**src/rtl/rp2040_spi_master_if.sv**
```systemverilog
// Request/response bundle between control logic and the SPI initiator.
// master = requestor side, slave = SPI initiator side.
interface rp2040_spi_master_if;
  logic        req_valid;
  logic        req_ready;
  logic        req_write;
  logic [6:0]  req_addr;
  logic [31:0] req_wdata;
  logic        rsp_valid;
  logic [31:0] rsp_rdata;
  logic        busy;

  modport master (
    output req_valid,
    output req_write,
    output req_addr,
    output req_wdata,
    input  req_ready,
    input  rsp_valid,
    input  rsp_rdata,
    input  busy
  );

  modport slave (
    input  req_valid,
    input  req_write,
    input  req_addr,
    input  req_wdata,
    output req_ready,
    output rsp_valid,
    output rsp_rdata,
    output busy
  );
endinterface

```
**src/rtl/rp2040_spi_master.sv**
```systemverilog
// Mode-0 SPI initiator: 8-bit command byte then 32-bit data word,
// returning the data-phase MISO bits as read data.
module rp2040_spi_master #(
  parameter int CLK_DIV     = 4,
  parameter int CS_HOLD_CYC = 2,
  parameter int CS_GAP_CYC  = 4,
  parameter int DATA_WIDTH  = 32
) (
  input  logic               clk,
  input  logic               rst_n,
  rp2040_spi_master_if.slave bus,
  output logic               spi_sclk,
  output logic               spi_mosi,
  output logic               spi_cs_n,
  input  logic               spi_miso
);

  localparam int         FW       = 8 + DATA_WIDTH;
  localparam logic [5:0] LAST_BIT = 6'(FW - 1);
  localparam logic [5:0] FIRST_RX = 6'd8;
  localparam logic [7:0] DIV_END  = 8'(CLK_DIV - 1);
  localparam logic [7:0] HOLD_END = 8'(CS_HOLD_CYC - 1);
  localparam logic [7:0] GAP_END  = 8'(CS_GAP_CYC - 1);

  typedef enum logic [1:0] {
    IDLE,
    SHIFT,
    HOLD,
    GAP
  } state_t;

  state_t                state_q, state_d;
  logic [7:0]            div_q, div_d;
  logic [5:0]            bit_q, bit_d;
  logic [7:0]            cyc_q, cyc_d;
  logic [FW-1:0]         tx_q, tx_d;
  logic [DATA_WIDTH-1:0] rx_q, rx_d;
  logic [DATA_WIDTH-1:0] rdata_q, rdata_d;
  logic                  sclk_q, sclk_d;
  logic                  mosi_q, mosi_d;
  logic                  cs_n_q, cs_n_d;
  logic                  ready_q, ready_d;
  logic                  busy_q, busy_d;
  logic                  rsp_q, rsp_d;
  logic                  miso_s1_q, miso_s2_q;
  logic [DATA_WIDTH-1:0] wdata_sel;

  // two-flop synchronizer for the asynchronous MISO pin
  always_ff @(posedge clk or negedge rst_n) begin
    if (!rst_n) begin
      miso_s1_q <= 1'b0;
      miso_s2_q <= 1'b0;
    end else begin
      miso_s1_q <= spi_miso;
      miso_s2_q <= miso_s1_q;
    end
  end

  // frame sequencing: accept, shift 40 bits, hold cs, enforce gap
  always_comb begin
    state_d   = state_q;
    div_d     = div_q;
    bit_d     = bit_q;
    cyc_d     = cyc_q;
    tx_d      = tx_q;
    rx_d      = rx_q;
    rdata_d   = rdata_q;
    sclk_d    = sclk_q;
    mosi_d    = mosi_q;
    cs_n_d    = cs_n_q;
    ready_d   = ready_q;
    busy_d    = busy_q;
    rsp_d     = 1'b0;
    wdata_sel = bus.req_write ? bus.req_wdata
                              : {DATA_WIDTH{1'b0}};
    unique case (state_q)
      IDLE: begin
        if (bus.req_valid && ready_q) begin
          tx_d    = {bus.req_write, bus.req_addr,
                     wdata_sel};
          mosi_d  = bus.req_write;
          sclk_d  = 1'b0;
          cs_n_d  = 1'b0;
          ready_d = 1'b0;
          busy_d  = 1'b1;
          div_d   = '0;
          bit_d   = '0;
          state_d = SHIFT;
        end
      end
      SHIFT: begin
        if (div_q == DIV_END) begin
          div_d = '0;
          if (!sclk_q) begin
            sclk_d = 1'b1;
          end else begin
            sclk_d = 1'b0;
            if (bit_q >= FIRST_RX) begin
              rx_d = {rx_q[DATA_WIDTH-2:0], miso_s2_q};
            end
            if (bit_q == LAST_BIT) begin
              mosi_d  = 1'b0;
              cyc_d   = '0;
              state_d = HOLD;
            end else begin
              bit_d  = bit_q + 6'd1;
              tx_d   = {tx_q[FW-2:0], 1'b0};
              mosi_d = tx_q[FW-2];
            end
          end
        end else begin
          div_d = div_q + 8'd1;
        end
      end
      HOLD: begin
        if (cyc_q == HOLD_END) begin
          cs_n_d  = 1'b1;
          rsp_d   = 1'b1;
          rdata_d = rx_q;
          cyc_d   = '0;
          state_d = GAP;
        end else begin
          cyc_d = cyc_q + 8'd1;
        end
      end
      GAP: begin
        if (cyc_q == GAP_END) begin
          ready_d = 1'b1;
          busy_d  = 1'b0;
          state_d = IDLE;
        end else begin
          cyc_d = cyc_q + 8'd1;
        end
      end
      default: state_d = IDLE;
    endcase
  end

  // state and registered outputs
  always_ff @(posedge clk or negedge rst_n) begin
    if (!rst_n) begin
      state_q <= IDLE;
      div_q   <= '0;
      bit_q   <= '0;
      cyc_q   <= '0;
      tx_q    <= '0;
      rx_q    <= '0;
      rdata_q <= '0;
      sclk_q  <= 1'b0;
      mosi_q  <= 1'b0;
      cs_n_q  <= 1'b1;
      ready_q <= 1'b1;
      busy_q  <= 1'b0;
      rsp_q   <= 1'b0;
    end else begin
      state_q <= state_d;
      div_q   <= div_d;
      bit_q   <= bit_d;
      cyc_q   <= cyc_d;
      tx_q    <= tx_d;
      rx_q    <= rx_d;
      rdata_q <= rdata_d;
      sclk_q  <= sclk_d;
      mosi_q  <= mosi_d;
      cs_n_q  <= cs_n_d;
      ready_q <= ready_d;
      busy_q  <= busy_d;
      rsp_q   <= rsp_d;
    end
  end

  assign bus.req_ready = ready_q;
  assign bus.rsp_valid = rsp_q;
  assign bus.rsp_rdata = rdata_q;
  assign bus.busy      = busy_q;
  assign spi_sclk      = sclk_q;
  assign spi_mosi      = mosi_q;
  assign spi_cs_n      = cs_n_q;

endmodule

```
**src/flat_wrapper.sv**
```systemverilog
// flat-port wrapper written by rule: the top's interface ports become plain ports
module rp2040_spi_master_flat 
#(
  parameter int CLK_DIV     = 4,
  parameter int CS_HOLD_CYC = 2,
  parameter int CS_GAP_CYC  = 4,
  parameter int DATA_WIDTH  = 32
)
  (clk, rst_n, spi_sclk, spi_mosi, spi_cs_n, spi_miso, bus_req_valid, bus_req_write, bus_req_addr, bus_req_wdata, bus_req_ready, bus_rsp_valid, bus_rsp_rdata, bus_busy);
  rp2040_spi_master_if bus_i ();
  input  logic clk;
  input  logic rst_n;
  output logic spi_sclk;
  output logic spi_mosi;
  output logic spi_cs_n;
  input  logic spi_miso;
  input wire logic [$bits(bus_i.req_valid)-1:0] bus_req_valid;
  input wire logic [$bits(bus_i.req_write)-1:0] bus_req_write;
  input wire logic [$bits(bus_i.req_addr)-1:0] bus_req_addr;
  input wire logic [$bits(bus_i.req_wdata)-1:0] bus_req_wdata;
  output wire logic [$bits(bus_i.req_ready)-1:0] bus_req_ready;
  output wire logic [$bits(bus_i.rsp_valid)-1:0] bus_rsp_valid;
  output wire logic [$bits(bus_i.rsp_rdata)-1:0] bus_rsp_rdata;
  output wire logic [$bits(bus_i.busy)-1:0] bus_busy;
  assign bus_i.req_valid = bus_req_valid;
  assign bus_i.req_write = bus_req_write;
  assign bus_i.req_addr = bus_req_addr;
  assign bus_i.req_wdata = bus_req_wdata;
  assign bus_req_ready = bus_i.req_ready;
  assign bus_rsp_valid = bus_i.rsp_valid;
  assign bus_rsp_rdata = bus_i.rsp_rdata;
  assign bus_busy = bus_i.busy;
  rp2040_spi_master #(.CLK_DIV(CLK_DIV), .CS_HOLD_CYC(CS_HOLD_CYC), .CS_GAP_CYC(CS_GAP_CYC), .DATA_WIDTH(DATA_WIDTH)) u_core (.clk(clk), .rst_n(rst_n), .bus(bus_i), .spi_sclk(spi_sclk), .spi_mosi(spi_mosi), .spi_cs_n(spi_cs_n), .spi_miso(spi_miso));
endmodule
```
**config.mk**
```make
export PLATFORM = ihp-sg13g2
export DESIGN_NAME = rp2040_spi_master_flat
export DESIGN_NICKNAME = d
export VERILOG_FILES = /design/src/rtl/rp2040_spi_master_if.sv /design/src/rtl/rp2040_spi_master.sv /design/src/flat_wrapper.sv
export SDC_FILE = /design/constraint.sdc
export NUM_CORES = 1
export LEC_CHECK = 0
export BUFFER_PORTS_ARGS = -buffer_cell sg13g2_buf_4
export CORE_ASPECT_RATIO = 1.2
export CORE_UTILIZATION = 35
export CTS_CLUSTER_DIAMETER = 100
export CTS_CLUSTER_SIZE = 4
export DETAILED_ROUTE_END_ITERATION = 7
export PLACE_DENSITY = 0.66
export SLEW_MARGIN = 20
export SYNTH_ARGS = -nofsm -noshare
export SYNTH_HDL_FRONTEND = slang
export SYNTH_SLANG_ARGS = --single-unit
```
**constraint.sdc**
```tcl
create_clock -name clk -period 2.2 [get_ports clk]
set_input_delay 0.22 -clock clk [delete_from_list [all_inputs] [get_ports clk]]
set_output_delay 0.22 -clock clk [all_outputs]
set_load 0.005 [all_outputs]
```
Word-level counts from Yosys, hierarchy flattened:

Index checks and enable logic that the tools add are counted.

* bits in registers: 135
* input bits: 44
* output and inout port bits: 38

* $add $sub $neg: 3
* magnitude comparators: 1
* equal/unequal tests: 15
* mux-type cells: 45
* reductions and logical operators: 16

Operator list (number)
* $mux 39: 4
* $pmux 39 s2: 1
* $mux 8: 7
* $mux 32: 1
* $mux 6: 4
* $pmux 8 s3: 1
* $add 8x1->8 const B: 2
* $eq 8x2->1 const B: 2
* $pmux 8 s2: 1
* $mux 1: 13
* $mux 2: 6
* $ne 2x1->1 const B: 6
* $pmux 6 s2: 1
* $pmux 1 s2: 5
* $reduce_and 5->1: 2
* $reduce_and 3->1: 3
* $eq 8x1->1 const B: 1
* $pmux 2 s4: 1
* $reduce_and 4->1: 2
* $add 6x1->6 const B: 1
* $eq 6x6->1 const B: 1
* $ge 6x4->1 const B: 1
* $reduce_and 6->1: 1
* $reduce_bool 2->1: 3
* other kinds (7): 10

Longest topological paths before layout:

* word-level depth: 5
* depth in mapped cells: 8
* depth with buffers taken out: 5

Worst setup path before layout:

OpenSTA, ideal clock, no wires.

* path kind: register to register
* start point: register u_core.div_q[3]
* end point: register u_core.tx_q[10]
* library setup time: 122 ps
* arrival time: 1203 ps
* data required time: 2078 ps
* path slack: 875 ps
* cell stages (with the launch flop): 7
* path buffers: 2
* path through: dfrbpq_1 -> buf_16 -> nor4_2 -> nand3_1 -> a21oi_2 -> buf_8 -> mux2_1

* longest elaborated chain between the ends: 3

RTL lines
* from (decl): line rp2040_spi_master.sv:33 `logic [7:0] div_q, div_d;`
* from (signal assigned): line rp2040_spi_master.sv:157 `div_q <= div_d;`
* $eq 8x2->1: line rp2040_spi_master.sv:92 `if (div_q == DIV_END) begin`
* $ne 2x1->1 (no source line)
* $reduce_and 5->1 (no source line)
* to (signal assigned): line rp2040_spi_master.sv:160 `tx_q <= tx_d;`
* to (decl): line rp2040_spi_master.sv:36 `logic [FW-1:0] tx_q, tx_d;`

No other way between the ends.
A chain may end at the register's enable or synchronous reset.

Worst setup path after layout:

* start point: register u_core.div_q[2]
* end point: register u_core.tx_q[10]

Same word-level chain as after synthesis.

==> flow_summary.yaml <==
logic_synthesis:
  synth.largest_area_cell: "dfrbpq_1"
  syn_inst: 542
  ys_ff_latch: 135
  ys_warn_count: 1
  seq_area_frac_synth_pct: 58.09
  ys_top_cells_by_area: "dfrbpq_1, mux2_1, o21ai_1"
  ys.flop_type: "dfrbpq_1"
  netlist.area_leader.share_pct: 58.09
  synth_area_um2: 11390
  synth.most_common_cell: "dfrbpq_1"
  synth_fp_nets: 586
  synth.cells.most_frequent: "dfrbpq_1, mux2_1, o21ai_1, nand3_1, inv_1"
  synth_area_per_cell_um2: 21.01
  synth.distinct_cells: 31
sta:
  clock_skew_ps: 12.95
  post-route-min-period_ps: 1682
  max_freq_mhz: 594.4
  hold_viol: 0
  drv_fanout: 1
  tns_ps: 0
  finalSetupViolCount: 0
  slew-limit-headroom_pct: 85.57
  final.period_utilization_pct: 76.47
  grt_setup_unrepaired: "false"
  worst_pin_slew_ps: 361.9
  slew_viol_final: 0
  worst_slack_ps: 517.6
place:
  placed_area_um2: 12550
  numPortBuffers: 81
  globalplace.congestion: 0.5077
  pre_cts_slack_ps: 531.1
  dp_hpwl_um: 13930
  dp.cells: 647
clock_network:
  cts_setup_buffers: 0
  post_cts_resized: 0
  cts_tree: "done"
  cts_buffers: 49
  clockRootBuffer: "buf_8"
  clock_path_buffers: 3
  clock_latency_ps: 370
  clkSinkCount: 135
  cts-htree-levels: 5
  clk_pin_slew_ps: 30
floorplan:
  taps: 0
  die_h_um: 232.6
  io_pins: 82
  chipWidth_um: 199.6
  core_um2: 31650
  dieArea_um2: 46430
  initial_core_util_pct: 35.98
  num_rows: 51
outcome:
  status: "finished, violations left"
  violations: "fanout limit"
drt:
  route.vias.total: 4197
  avgViaCountPerCell: 5.962
  wl_metal2_um: 10130
  routed_wl_um: 18630
  wl_per_cell_um: 26.46
  drc: 0
  drtIter0Drc: 241
  wl_metal3_um: 8374
  drtPass1Iterations: 4
  wl_metal4_um: 126
  ant_nets: 0
min_path:
  hold_path.class: "input port to flip-flop"
worst_setup_path:
  critPathArrivalTime_ps: 1930
  critPathMaxStageDelay_ps: 230
  worstSetupPathType: "flip-flop to flip-flop"
  cp-end-kind: "flip-flop"
  crit_slowest_cell: "buf_1"
  worst-path-max-fanout: 8
  cp.required_ps: 2440
  start_kind: "flip-flop"
  cp_cell_sequence: "nor3_2 > and2_1 > nand3_1 > a21oi_2 > buf_1 > buf_2 > mux2_1"
flow_run:
  drv_cap: 0
global_routing:
  antenna_found_initial: 0
  grt_pass1_wl_um: 30180
  track_usage_pct: 5.558
  grt_pass1_vias: 4605
  grt_start_max_net_pins: 17
  gr-total-overflow: 0
layout:
  nNetsFinal: 743
  insertedDiodeCount: 0
  final_cell_area_um2: 14110
  layoutNonFillerInstCount: 704
  drive_gt1_share_pct: 19.74
  area_growth_pct: 23.89
power_and_ir_drop:
  switching_share_pct: 17.46
  vdd_drop_max_mv: 5.738
  p_int_uw: 6546
  p_leak_uw: 1.210
  combPwrFrac_pct: 9.5
  clkPwrFrac_pct: 38.3
  p_seq_share_pct: 52.2
  switchingPower_uw: 1385
  power.density_nw_per_um2: 562.3
[stage by stage]
stage | util, % | hold slack [ps] | total power (uW)
global placement | 39.65 | 186.0 | 4879
CTS | 44.57 | 23.52 | 7977
floorplan | - | 183.6 | 4730
detailed placement | 39.65 | 188.7 | 4917
global route | 44.57 | 20.27 | 8216
finish | 44.57 | 35.56 | 7932
[placed cells by master (no fill, tap or decap), drive strengths merged, types with 2 or more instances in the layout]
master / netlist / final
buf: 42 / 196
dfrbpq: 135 / 135
mux2: 114 / 114
o21ai: 55 / 55
inv: 44 / 51
nand3: 45 / 45
nand2: 19 / 19
nor2: 18 / 18
a21oi: 18 / 18
nand4: 7 / 7
a21o: 6 / 6
nor3: 6 / 6
nor2b: 5 / 5
xnor2: 5 / 5
and3: 4 / 4
nand2b: 4 / 4
nor4: 4 / 4
and2: 3 / 3
a22oi: 2 / 2
xor2: 2 / 2
or4: 2 / 2
[power by group through the flow]
stage / combinational (uW) / clock, uW / sequential (uW)
final: 754 / 3040 / 4140
after global routing: 833 / 3200 / 4180
after CTS: 758 / 3070 / 4150
after detailed placement: 754 / 0 / 4160
after global placement: 724 / 0 / 4150
after floorplan: 640 / 0 / 4090
[cells by family after synthesis]
logic type             share of synthesized area (%)
multiplexers                                   18.17
flip-flops                                     58.09
buffers and inverters                          6.486
XOR/XNOR                                      0.8924
AO/OA/AOI/OAI                                  6.900
AND/OR/NAND/NOR                                9.466
[state kept, by name, indices dropped and copies added, names as in the netlist]
signal,cells
u_core.spi_cs_n,1
u_core.bus.rsp_rdata,32
u_core.spi_sclk,1
u_core.div_q,8
u_core.bus.rsp_valid,1
u_core.state_q,2
u_core.miso_s2_q,1
u_core.rx_q,32
u_core.bus.busy,1
u_core.tx_q,39
u_core.bit_q,6
u_core.cyc_q,8
u_core.spi_mosi,1
u_core.miso_s1_q,1
u_core.bus.req_ready,1
[metal layers]
layer,vias up,share of wire [%],global-route usage [%]
Metal1,2300,-,-
Metal2,1869,54,13.61
Metal3,28,45,9.014
Metal4,0,0.68,0
Metal5,-,0,0
[path summary, 6_finish.rpt]
| kind | from | end | slack (ps) | depth (start not counted) |
|---|---|---|---|---|
| worst max-delay path | u_core.div_q[2] | u_core.tx_q[10] | 520 | 7 |
| worst min-delay path | bus_req_wdata[0] | u_core.tx_q[0] | 40 | 3 |
| worst max register to register | u_core.div_q[2] | u_core.tx_q[10] | 520 | 7 |
| worst min register to register | u_core.miso_s1_q | u_core.miso_s2_q | 190 | 0 |
| max in group asynchronous | rst_n | u_core.tx_q[22] | 1380 | 4 |
| min in group asynchronous | rst_n | u_core.cyc_q[5] | 210 | 2 |
[area by class of cell]
type	instances	area [um2]
Timing Repair Buffer	148	1677
Sequential cell	135	6613
Clock inverter	7	38.10
Multi-Input combinational cell	321	4033
Inverter	44	239.5
Clock buffer	49	1504
Fill cell	1795	17540
[what timing repair did]
action,CTS,global route
hold buffers,1,0
hold endpoints to repair,1,0
endpoints found under the setup margin,0,0
[critical path: cells and delay by family, from the launching register on]
family | cells | cell delay [ps]
simple gates | 3 | 530
flops | 1 | 210
buf+inv | 2 | 430
mux | 1 | 180
compound gates | 1 | 200
Power figures use the tool's default switching activity.
